<file path="src/rtl/mpmc10_rd_strip_collect.sv">
// Collects one DDR read burst strip by strip and turns each accepted beat into an
// aligned cache write; signals completion with done or an idle timeout with err.
module mpmc10_rd_strip_collect #(
    parameter int WID   = 256,
    parameter int TOCNT = 1023
) (
    input  logic            clk,
    input  logic            rst,
    input  logic            start,
    input  logic [5:0]      num_strips,
    input  logic [31:0]     addr_base,
    input  logic [WID-1:0]  rd_data,
    input  logic            rd_valid,
    output logic [5:0]      strip_cnt,
    output logic            valid,
    output logic            cwr,
    output logic [31:0]     cwr_adr,
    output logic [WID-1:0]  cwr_dat,
    output logic            busy,
    output logic            done,
    output logic            err
);

    localparam int AL = (WID == 128) ? 4 : 5;
    localparam int TW = (TOCNT < 2) ? 1 : $clog2(TOCNT + 1);

    generate
        if (WID != 256 && WID != 128) begin : g_bad_wid
            $error("mpmc10_rd_strip_collect: WID must be 256 or 128");
        end
        if (TOCNT < 1) begin : g_bad_tocnt
            $error("mpmc10_rd_strip_collect: TOCNT must be at least 1");
        end
    endgenerate

    typedef enum logic [1:0] {
        ST_IDLE    = 2'd0,
        ST_COLLECT = 2'd1,
        ST_DONE    = 2'd2
    } state_t;

    state_t          state_reg, state_next;
    logic [31:0]     base_reg, base_next;
    logic [5:0]      nstr_reg, nstr_next;
    logic [5:0]      cnt_reg, cnt_next;
    logic [TW-1:0]   idle_reg, idle_next;
    logic            valid_reg, valid_next;
    logic            cwr_reg, cwr_next;
    logic [31:0]     adr_reg, adr_next;
    logic [WID-1:0]  dat_reg, dat_next;
    logic            done_reg, done_next;
    logic            err_reg, err_next;

    always_comb begin
        state_next = state_reg;
        base_next  = base_reg;
        nstr_next  = nstr_reg;
        cnt_next   = cnt_reg;
        idle_next  = idle_reg;
        valid_next = 1'b0;
        cwr_next   = 1'b0;
        adr_next   = adr_reg;
        dat_next   = dat_reg;
        done_next  = 1'b0;
        err_next   = 1'b0;

        case (state_reg)
            ST_IDLE: begin
                // A beat arriving together with start is not part of the burst.
                if (start) begin
                    base_next  = {addr_base[31:AL], {AL{1'b0}}};
                    nstr_next  = num_strips;
                    cnt_next   = 6'd0;
                    idle_next  = '0;
                    state_next = ST_COLLECT;
                end
            end
            ST_COLLECT: begin
                if (rd_valid) begin
                    cwr_next   = 1'b1;
                    valid_next = 1'b1;
                    dat_next   = rd_data;
                    adr_next   = base_reg + (32'(cnt_reg) << AL);
                    idle_next  = '0;
                    if (cnt_reg == nstr_reg) begin
                        done_next  = 1'b1;
                        state_next = ST_DONE;
                    end else begin
                        cnt_next = cnt_reg + 6'd1;
                    end
                end else if (idle_reg == TW'(TOCNT - 1)) begin
                    err_next   = 1'b1;
                    cnt_next   = 6'd0;
                    idle_next  = '0;
                    state_next = ST_IDLE;
                end else begin
                    idle_next = idle_reg + TW'(1);
                end
            end
            ST_DONE: begin
                state_next = ST_IDLE;
            end
            default: begin
                state_next = ST_IDLE;
            end
        endcase
    end

    always_ff @(posedge clk) begin
        if (rst) begin
            state_reg <= ST_IDLE;
            base_reg  <= '0;
            nstr_reg  <= '0;
            cnt_reg   <= '0;
            idle_reg  <= '0;
            valid_reg <= 1'b0;
            cwr_reg   <= 1'b0;
            adr_reg   <= '0;
            dat_reg   <= '0;
            done_reg  <= 1'b0;
            err_reg   <= 1'b0;
        end else begin
            state_reg <= state_next;
            base_reg  <= base_next;
            nstr_reg  <= nstr_next;
            cnt_reg   <= cnt_next;
            idle_reg  <= idle_next;
            valid_reg <= valid_next;
            cwr_reg   <= cwr_next;
            adr_reg   <= adr_next;
            dat_reg   <= dat_next;
            done_reg  <= done_next;
            err_reg   <= err_next;
        end
    end

    assign strip_cnt = cnt_reg;
    assign valid     = valid_reg;
    assign cwr       = cwr_reg;
    assign cwr_adr   = adr_reg;
    assign cwr_dat   = dat_reg;
    assign busy      = (state_reg == ST_COLLECT);
    assign done      = done_reg;
    assign err       = err_reg;

endmodule

</file>
<file path="config.mk">
export PLATFORM = ihp-sg13g2
export DESIGN_NAME = mpmc10_rd_strip_collect
export DESIGN_NICKNAME = d
export VERILOG_FILES = /design/src/rtl/mpmc10_rd_strip_collect.sv
export SDC_FILE = /design/constraint.sdc
export NUM_CORES = 1
export LEC_CHECK = 0
export BUFFER_PORTS_ARGS = -buffer_cell sg13g2_buf_1
export CORE_MARGIN = 25
export CORE_UTILIZATION = 25
export CTS_CLUSTER_DIAMETER = 100
export DETAILED_ROUTE_END_ITERATION = 16
export PLACE_DENSITY_LB_ADDON = 0.08
export SYNTH_ARGS = -nofsm -noshare
export SYNTH_HDL_FRONTEND = slang
export SYNTH_SLANG_ARGS = --single-unit
</file>
<file path="constraint.sdc">
create_clock -name clk -period 2.85 [get_ports clk]
set_input_delay 0.285 -clock clk [delete_from_list [all_inputs] [get_ports clk]]
set_output_delay 0.285 -clock clk [all_outputs]
set_load 0.05 [all_outputs]
</file>
**Yosys cells after proc, flatten, opt, wreduce, memory -nomap -nowiden**

Cells that the tools add are included.

- Add/sub/neg operators: 3
- Multipliers: 0
- Div/mod/pow operators: 0
- $lt $le $gt $ge: 0
- Eq/ne operators: 7
- Shifts and indexed selects: 0
- Muxes and demuxes: 17
- Bitwise logic cells: 2
- Reductions and logical operators: 10

Operators by type and width:

| kind | count |
|---|---|
| $add 32x11->32 | 1 |
| $mux 10 | 3 |
| $mux 6 | 4 |
| $pmux 10 s2 | 1 |
| $pmux 6 s2 | 1 |
| $add 10x1->10 const B | 1 |
| $eq 10x10->1 const B | 1 |
| $mux 2 | 4 |
| $add 6x1->6 const B | 1 |
| $eq 6x6->1 | 1 |
| $ne 3x2->1 const B | 2 |
| $reduce_and 2->1 | 3 |
| $reduce_or 3->1 | 2 |
| $pmux 2 s2 | 1 |
| $reduce_and 4->1 | 1 |
| $mux 1 | 3 |
| $ne 3x3->1 const B | 1 |
| $reduce_and 3->1 | 1 |
| $eq 2x1->1 const B | 1 |
| $logic_not 2->1 | 1 |
| $ne 2x2->1 const B | 1 |
| $not 1->1 | 2 |
| $reduce_bool 2->1 | 1 |
| $reduce_or 2->1 | 1 |

- Register bits: 342
- Bits in latches: 0
- Memory bits (writable): 0
- Bits in read-only memories: 0
- Output and inout port bits: 299
- Memories kept: 0

**Longest topological paths before layout**

Gate-level depths: netlist of run 1.

- Depth after elaboration: 4
- Mapped depth: 9
- Gate-level depth less buffers: 6

**Least setup slack after synthesis of run 1**

OpenSTA, ideal clock, no wires.

- Path kind: register to register
- Start point: register cnt_reg[0], in the netlist strip_cnt[0]
- End point: register adr_reg[26], in the netlist cwr_adr[26]
- Library setup time: 121 ps
- Arrival: 1,299 ps
- Setup slack: 1,430 ps
- Stages on the path, launching flop included: 10
- Clock period less this slack: 1,420 ps
- Path through: dfrbpq_1 > buf_16 > a21o_1 > a21oi_2 > a221oi_1 > buf_2 > buf_8 > o21ai_1 > mux2_1 > nor2_2

- Word-level cells in the longest chain between the ends: 1

Ends and longest elaborated chain:

| what | RTL line | RTL |
|---|---|---|
| start, declared | 45 | `logic [5:0] cnt_reg, cnt_next;` |
| start signal, assigned | 126 | `cnt_reg <= cnt_next;` |
| $add 32x11->32 | 83 | `adr_next = base_reg + (32'(cnt_reg) << AL);` |
| end signal, assigned | 130 | `adr_reg <= adr_next;` |
| end, declared | 49 | `logic [31:0] adr_reg, adr_next;` |

No other way between the ends.
A chain may end at the register's enable or synchronous reset.

**Worst setup path in the final report of run 1**

- Start point: register base_reg[5]
- End point: register adr_reg[31], in the netlist cwr_adr[31]

- Word-level cells in the longest chain between the ends: 1

Ends and longest elaborated chain:

| what | RTL line | RTL |
|---|---|---|
| start, declared | 43 | `logic [31:0] base_reg, base_next;` |
| start signal, assigned | 124 | `base_reg <= base_next;` |
| $add 32x11->32 | 83 |  |

No other way between the ends.

==> results.cfg, run 1 <==
[status]
status = complete, no violations

[floorplan]
dieArea_um2 = 144000
fp.dieW_um = 380
coreArea_um2 = 107000
start_util_pct = 25.4
n_tap_cell = 0
ioPinCount = 597
dieHeight_um = 380
rows = 86

[clock_tree]
hold_buffers = 0
clk_pin_slew_worst_paths_ps = 30
cts_root_buf = buf_16
cts-htree-levels = 3
cts.sinks = 337
clock_latency_ps = 290
cts_tree = built
clock_path_buffers = 3
cts_buffers = 53
cts_setup_buffers = 0
cts.repair.resized = 0

[finish]
nNetsFinal = 2934
area_growth_syn_to_layout_pct = 35.1
antenna_cells = 0
fin_cells = 2642
drive_gt1_share_pct = 2.99
largest_reg_flops = 256
nFillCells = 7173

[min_path]
holdCritStartpoint = rd_data[195]
hold_class = input pin to flip-flop

[detailed_routing]
metal4WireLength_um = 758
wl_metal3_um = 42400
drt_iter0_markers = 412
viasPerCell = 5.05
wl_metal2_um = 40800
vias = 13300
wl_per_cell_um = 31.8
drt_pass1_iterations = 4
post-route-drc-count = 0
antenna_left = 0
routed_wl_um = 84000

[global_route]
grt_max_degree = 9
grt_pass1_wl_um = 117000
grt_usage_pct = 7.37
antenna_found_initial = 0
overflow = 0
grt_pass1_vias = 14300

[setup_path]
start_kind = flip-flop
cp_slowest_cell = a221oi_1
r2r-start = base_reg[5]$_SDFFE_PP0P_
startpoint = base_reg[5]$_SDFFE_PP0P_
arrival_ps = 1900
critPathMaxFanout = 8
critical_path_class = flip-flop to flip-flop
path_cells = a21o_1, a21oi_2, a221oi_1, buf_1, o21ai_1, xor2_1, a21oi_1
slowest_delay_ps = 490
cp.required_ps = 3010
end_kind = flip-flop

[sta]
fin_skew_ps = 6.59
hold_viol = 0
slew-limit-headroom_pct = 78.5
min_period_ps = 1740
fmax_mhz = 575
tns_ps = 0
drv_fanout = 0
tightest_slew_ps = 539
setup_violations = 0
rsz0062_at_grt = false
slew_violations = 0
period_share_pct = 61.1

[place]
placedCellCount = 2581
hpwl_um = 71100
gp_congestion = 0.627
portBuffers = 586

[pwr]
p_leak_nw = 4500
peakVddDrop_uv = 10500
p_per_area_nw_per_um2 = 335

[synthesis]
ys_seq_area_share_pct = 60.6
ys_types = 36
synth-seq-cells = 337
synth_area_leader_cell = dfrbpq_1
yosysTopAreaCellShare_pct = 60.6
synthesis.instances = 1616
syn_avg_cell_area_um2 = 16.9
synth_area_um2 = 27200
synth_top_cells_by_area = dfrbpq_1 (61%), nand2_1 (16%), a21oi_1 (11%)
yosys_warnings = 1

[flow_run]
drv_cap = 0
power by group:
| part | switching (W) | internal (W) |
|---|---|---|
| sequential | 0.0000793 | 0.00668 |
| combinational | 0.000750 | 0.000260 |
| clock | 0.00153 | 0.00301 |
| total | 0.00236 | 0.00995 |
synth_stat cells:
cell type and number:
a21o_1 3, a21oi_1 316, a21oi_2 1, a221oi_1 1
a22oi_1 2, and2_1 15, and3_1 1, and4_1 4
buf_1 100, buf_16 1, buf_2 20, buf_4 5
buf_8 5, dfrbpq_1 337, inv_1 18, mux2_1 7
nand2_1 600, nand2_2 1, nand2b_1 1, nand3_1 11
nand3b_1 1, nand4_1 6, nor2_1 38, nor2_2 6
nor2b_1 2, nor3_1 8, nor4_1 3, o21ai_1 52
or2_1 3, or3_1 4, or3_2 1, or4_1 1
tiehi 1, tielo 1, xnor2_1 12, xor2_1 28
cells in the final DEF (no fill, tap or decap), types with 8 or more instances in the layout:
cell type / n
xor2_1: 28
nand2_1: 600
and2_1: 15
buf_1: 746
inv_1: 19
tiehi: 337
nand3_1: 11
buf_16: 59
o21ai_1: 52
a21oi_1: 316
nor2_1: 38
nor3_1: 8
xnor2_1: 12
dfrbpq_1: 337
cells by family after synthesis:
group,count (synthesis),share of synthesized area (%)
AOI/OAI and AO/OA,375,12.6
xor gates and xnor gates,40,2.13
buffers and inverters,149,4.56
DFF,337,60.6
muxes,7,0.466
other,2,0.0533
and+or+nand+nor,706,19.6
worst max-delay path, delay by kind of cell, from the launching register on:
kind,cells,cell delay [ps]
AOI/OAI and AO/OA,5,970
buffers and inverters,1,280
DFF,1,250
xor gates and xnor gates,1,120
path summary, 6_finish.rpt:
kind / to / cells past startpoint / slack [ps]
min reg2reg: cwr_adr[6]$_SDFFE_PP0P_ / 2 / 290
max: cwr_adr[31]$_SDFFE_PP0P_ / 7 / 1110
min: cwr_dat[195]$_SDFFE_PP0P_ / 3 / 160
max reg2reg: cwr_adr[31]$_SDFFE_PP0P_ / 7 / 1110
layer usage:
layer | vias up | global-route usage, % | part of all wire (%)
Metal1 | 7237 | - | -
Metal2 | 5994 | 16.4 | 49
Metal3 | 104 | 13.3 | 50
Metal4 | 0 | 0 | 0.90
Metal5 | - | 0 | 0
per-stage QoR:
| stage | power (W) | cell area [um^2] | hold WS [ps] | util (%) | setup WS (ps) |
|---|---|---|---|---|---|
| global route | 0.0127 | 36800 | 97.4 | 34.4 | 827 |
| finish | 0.0123 | 36800 | 162 | 34.4 | 1110 |
| floorplan | 0.00744 | 29700 | 285 | - | 1430 |
| CTS | 0.0124 | 36800 | 91.0 | 34.4 | 1000 |
| detailed placement | 0.00784 | 34100 | 287 | 31.9 | 878 |
| global placement | 0.00784 | 34100 | 284 | 31.9 | 918 |
cell type report:
type                       count  area [um^2]  area share, %
timing repair buffer         756         5550           15.1
clock inverter                 2         12.7         0.0345
sequential                   337        16500           44.9
multi-input combinational   1128         9470           25.7
tie                          342         2480           6.75
clock buffer                  59         2680           7.27
inverter                      18         98.0          0.266
Note: power is estimated with default switching activity, not from simulation.
==> run 2: changes to the inputs <==
==> constraint.sdc (replaced) <==
create_clock -name clk -period 1.6 [get_ports clk]
set_input_delay 0.16 -clock clk [delete_from_list [all_inputs] [get_ports clk]]
set_output_delay 0.16 -clock clk [all_outputs]
set_load 0.05 [all_outputs]
==> run 2 against run 1 <==
Compared with the run above:
- hold slack got worse by 110 ps
- maximum frequency rose by 24%
- die area did not move
- first-iteration DRC count rose by 34%
- critical path depth rose by 1
- setup slack got worse by 910 ps
- final cell count rose by 10%
- non-clock buffer count rose by 272
- total power rose by 81%
- utilization rose by 3.9 points
- clock power rose by 78%
- critical path type unchanged
==> results.cfg, run 2 (synthesis gave the netlist of run 1 again) <==
[global_route]
grt_pass1_wl_um = 123000
overflow = 0
grt_max_degree = 9
grt_usage_pct = 7.67
grt_pass1_vias = 15400
antenna_found_initial = 0

[finish]
drive_gt1_share_pct = 3.57
antenna_cells = 0
final_common_cell = buf_1
area_growth_syn_to_layout_pct = 50.7
final_cell_mix = buf_1 (758), nand2_1 (600), dfrbpq_1 (337), tiehi (337), a21oi_1 (316)
largest_reg_flops = 256
nNetsFinal = 3206
fin_cells = 2915

[detailed_routing]
drt_pass1_iterations = 4
wl_metal3_um = 43200
wl_per_cell_um = 29.8
dr.max_layer_used = Metal4
viasPerCell = 4.86
metal4WireLength_um = 1010
wl_metal2_um = 42700
post-route-drc-count = 0
routed_wl_um = 86900
vias = 14200
drt_iter0_markers = 553
antenna_left = 0

[place]
portBuffers = 586
gp_congestion = 0.628
hpwl_um = 72100
placedCellCount = 2617

[flow_run]
drv_cap = 0

[pwr]
p_per_area_nw_per_um2 = 544
switching_share_pct = 19.3
power_frac_comb_pct = 9.9
internal_power_w = 0.0180
clkPwrFrac_pct = 36.1
p_seq_share_pct = 53.9
peakVddDrop_uv = 9990
p_sw_w = 0.00430
p_leak_nw = 4330

[clock_tree]
cts.sinks = 337
clock_latency_ps = 290
clk_pin_slew_worst_paths_ps = 30
clock_path_buffers = 3
cts-htree-levels = 3
cts_tree = built
cts_setup_buffers = 0
cts_root_buf = buf_16
cts_buffers = 53

[setup_path]
cp.required_ps = 1770
critPathMaxFanout = 8
critPathBufInv = 2
start_kind = flip-flop
slowest_delay_ps = 220
cp_slowest_cell = dfrbpq_1
critical_path_class = flip-flop to flip-flop
end_kind = flip-flop
path_cells = a21o_1, a21oi_2, a221oi_1, buf_2, buf_1, o21ai_1, mux2_1, nor2_2
cp_top_family = compound AO/OA/AOI/OAI gates
arrival_ps = 1570

[floorplan]
rows = 86
fp.dieW_um = 380
start_util_pct = 25.4
coreArea_um2 = 107000
ioPinCount = 597
n_tap_cell = 0
dieArea_um2 = 144000
dieHeight_um = 380

[sta]
min_period_ps = 1400
fin_skew_ps = 6.45
fmax_mhz = 714
rsz0062_at_grt = false
period_share_pct = 87.5
slew_violations = 0
slew-limit-headroom_pct = 86.3
tns_ps = 0
tightest_slew_ps = 343
drv_fanout = 0
hold_viol = 0
setup_violations = 0

[min_path]
hold_class = input pin to flip-flop

[status]
status = complete, no violations
run 2: changes by cell type in the layout (fill, tap and decap cells not counted):
cell	before	now
buf_1	746	758
buf_16	59	58
buf_2	6	24
buf_4	1	2
buf_8	3	9
dlygate4sd3_1	0	236
inv_4	0	1
run 2: tightest hold or removal path: stages:
cell and delay [ps]:
buf_1 60, nand2_1 30, a21oi_1 50
run 2: layer usage:
metal / up-vias / global-route usage, %
Metal5: - / 0
Metal4: 0 / 0.155
Metal3: 99 / 13.7
Metal2: 6305 / 17.1
Metal1: 7768 / -
run 2: power by group through the flow:
stage / sequential, W / combinational, W / clock (W)
after floorplan: 0.0126 / 0.000657 / 0
after global placement: 0.0121 / 0.00186 / 0
after detailed placement: 0.0121 / 0.00186 / 0
after CTS: 0.0121 / 0.00224 / 0.00822
after global routing: 0.0121 / 0.00242 / 0.00855
final: 0.0120 / 0.00221 / 0.00807
run 2: path summary, 6_finish.rpt:
path                            depth (start not counted)                       from                         to  slack (ps)
worst max-delay path                                    8   base_reg[5]$_SDFFE_PP0P_   cwr_adr[30]$_SDFFE_PP0P_         200
worst min-delay path                                    3               rd_data[222]  cwr_dat[222]$_SDFFE_PP0P_          50
worst max register to register                          8   base_reg[5]$_SDFFE_PP0P_   cwr_adr[30]$_SDFFE_PP0P_         200
worst min register to register                          2  cwr_dat[233]$_SDFFE_PP0P_  cwr_dat[233]$_SDFFE_PP0P_         290
run 2: stage by stage:
stage | total power (W) | area (um^2) | worst slack (ps) | util [%] | hold slack (ps)
global route | 0.0230 | 41000 | 34.4 | 38.3 | 5.61
detailed placement | 0.0140 | 34500 | 165 | 32.2 | 286
CTS | 0.0225 | 41000 | 126 | 38.3 | 0.0565
global placement | 0.0140 | 34500 | 159 | 32.2 | 284
finish | 0.0223 | 41000 | 200 | 38.3 | 54.0
floorplan | 0.0133 | 29700 | 180 | - | 266
run 2: cell type report:
type,count,area (um^2)
inverter,18,98.0
multi-input combinational,1128,9470
tie,342,2480
clock buffer,59,2650
timing repair buffer,1028,9790
sequential,337,16500
clock inverter,3,23.6
fill,6879,66000
run 2: timing repair:
action	in CTS	in global routing
gates resized for setup	0	1
hold buffers	236	0
hold endpoints to repair	236	0
endpoints found under the setup margin	0	1
==> run 3: changes to the inputs <==
--- a/config.mk
+++ b/config.mk
@@ -6,7 +6,7 @@
 export NUM_CORES = 1
 export LEC_CHECK = 0
 export BUFFER_PORTS_ARGS = -buffer_cell sg13g2_buf_1
-export CORE_MARGIN = 25
+export CORE_MARGIN = 20
 export CORE_UTILIZATION = 25
 export CTS_CLUSTER_DIAMETER = 100
 export DETAILED_ROUTE_END_ITERATION = 16
==> run 3 against run 2 <==
Compared with the run above:
- clock skew rose by 0.94 ps
- maximum frequency fell by 1.1%
- wire length fell by 3.8%
- sequential power barely moved
- register-to-register slack got worse by 20 ps
- utilization fell by 0.72 points
- flip-flop and latch count did not move
- total power fell by 0.67%
- critical endpoint is now cwr_dat[151]$_SDFFE_PP0P_
- largest power group unchanged
==> results.cfg, run 3 (synthesis gave the netlist of run 1 again) <==
[setup_path]
critPathMaxFanout = 8
r2r_end = cwr_dat[151]$_SDFFE_PP0P_
end_kind = flip-flop
start_kind = flip-flop
arrival_ps = 1570
cp.required_ps = 1760
r2r_cells = 8
r2r_setup_slack_ps = 180
critical_path_class = flip-flop to flip-flop
r2r-start = state_reg[0]$_SDFFE_PP0P_

[finish]
final_cell_mix = buf_1 (735), nand2_1 (600), dfrbpq_1 (337), tiehi (337), a21oi_1 (316)
area_growth_syn_to_layout_pct = 48.0
fin_area_um2 = 40300
largest_reg_flops = 256
final_common_cell = buf_1
drive_gt1_share_pct = 4.16
final_util_pct = 37.6
nNetsFinal = 3149
antenna_cells = 0

[detailed_routing]
routed_wl_um = 83600
drt_pass1_iterations = 5
post-route-drc-count = 0
drt_iter0_markers = 486
vias = 14100
antenna_left = 0
wl_per_cell_um = 29.3
viasPerCell = 4.93

[pwr]
total_power_w = 0.0222
p_per_area_nw_per_um2 = 550
peakVddDrop_uv = 23400
p_leak_nw = 4380

[floorplan]
rows = 86
fp.dieW_um = 370
dieHeight_um = 370
coreArea_um2 = 107000
dieArea_um2 = 137000
n_tap_cell = 0
ioPinCount = 597
start_util_pct = 25.4

[global_route]
grt_max_degree = 9
grt_usage_pct = 7.82
overflow = 0
grt_pass1_vias = 15600
grt_pass1_wl_um = 121000
antenna_found_initial = 0

[sta]
hold_viol = 0
drv_fanout = 0
tns_ps = 0
fin_skew_ps = 7.39
fmax_mhz = 706
whs_ps = 54.0
rsz0062_at_grt = false
tightest_slew_ps = 358
slew_violations = 0
min_period_ps = 1420
period_share_pct = 88.5
setup_violations = 0
slew-limit-headroom_pct = 85.7

[clock_tree]
cts_tree = built
cts_root_buf = buf_16
clk_pin_slew_worst_paths_ps = 30
clock_path_buffers = 3
cts_buffers = 52
cts.sinks = 337
cts-htree-levels = 3
clock_latency_ps = 290

[place]
postPlaceCellArea_um2 = 34600
gp_congestion = 0.618
hpwl_um = 69000
portBuffers = 586

[status]
status = complete, no violations

[min_path]
hold_class = input pin to flip-flop
hold_depth = 3
worstHoldEndpoint = base_reg[24]$_SDFFE_PP0P_
holdCritStartpoint = addr_base[24]

[flow_run]
drv_cap = 0
## run 3: routing by layer
layer	share of wire [%]	GRT usage (%)	routed length (um)
Metal3	49	13.8	41200
Metal4	0.42	0	355
Metal2	50	17.8	42000
Metal5	0	0	0
## run 3: critical path: stages, from the launching register on
cell      delay (ps)
dfrbpq_1         180
nor2b_1          220
and2_1           190
buf_8            120
buf_16            80
buf_2            130
buf_1            180
nand2_1           90
a21oi_1           80
## run 3: power by group
group | switching, W | internal (W) | total (W)
combinational | 0.00140 | 0.000773 | 0.00218
sequential | 0.000148 | 0.0119 | 0.0120
clock | 0.00276 | 0.00519 | 0.00796
## run 3: stage by stage
step	std cells	setup slack, ps
6_report	2858	184
3_5_place_dp	2609	163
3_3_place_gp	2606	130
2_1_floorplan	1956	180
4_1_cts	2857	122
5_1_grt	2858	18.3
## run 3: area by class of cell
type                            count  area (um^2)
Fill cell                        6946        66900
Sequential cell                   337        16500
Multi-Input combinational cell   1128         9470
Timing Repair Buffer              972         9140
Clock buffer                       57         2590
Tie cell                          342         2480
Inverter                           18         98.0
Clock inverter                      4         27.2
## run 3: what timing repair did
action	4_1_cts	5_1_grt
resized for setup	0	0
setup buffers	0	1
endpoints found under the hold margin	187	0
endpoints found under the setup margin	0	3
hold buffers	187	0
## run 3: worst max-delay path by stage
stage | slack, ps | depth (start not counted) | startpoint | endpoint
3_3_place_gp | 130 | 7 | idle_reg[6]$_SDFFE_PP0P_ | strip_cnt[2]$_SDFFE_PP0P_
5_1_grt | 20 | 7 | idle_reg[5]$_SDFFE_PP0P_ | strip_cnt[2]$_SDFFE_PP0P_
3_5_place_dp | 160 | 7 | idle_reg[5]$_SDFFE_PP0P_ | strip_cnt[3]$_SDFFE_PP0P_
2_1_floorplan | 180 | 9 | strip_cnt[0]$_SDFFE_PP0P_ | cwr_adr[26]$_SDFFE_PP0P_
4_1_cts | 120 | 7 | idle_reg[5]$_SDFFE_PP0P_ | strip_cnt[3]$_SDFFE_PP0P_
6_report | 180 | 8 | state_reg[0]$_SDFFE_PP0P_ | cwr_dat[151]$_SDFFE_PP0P_
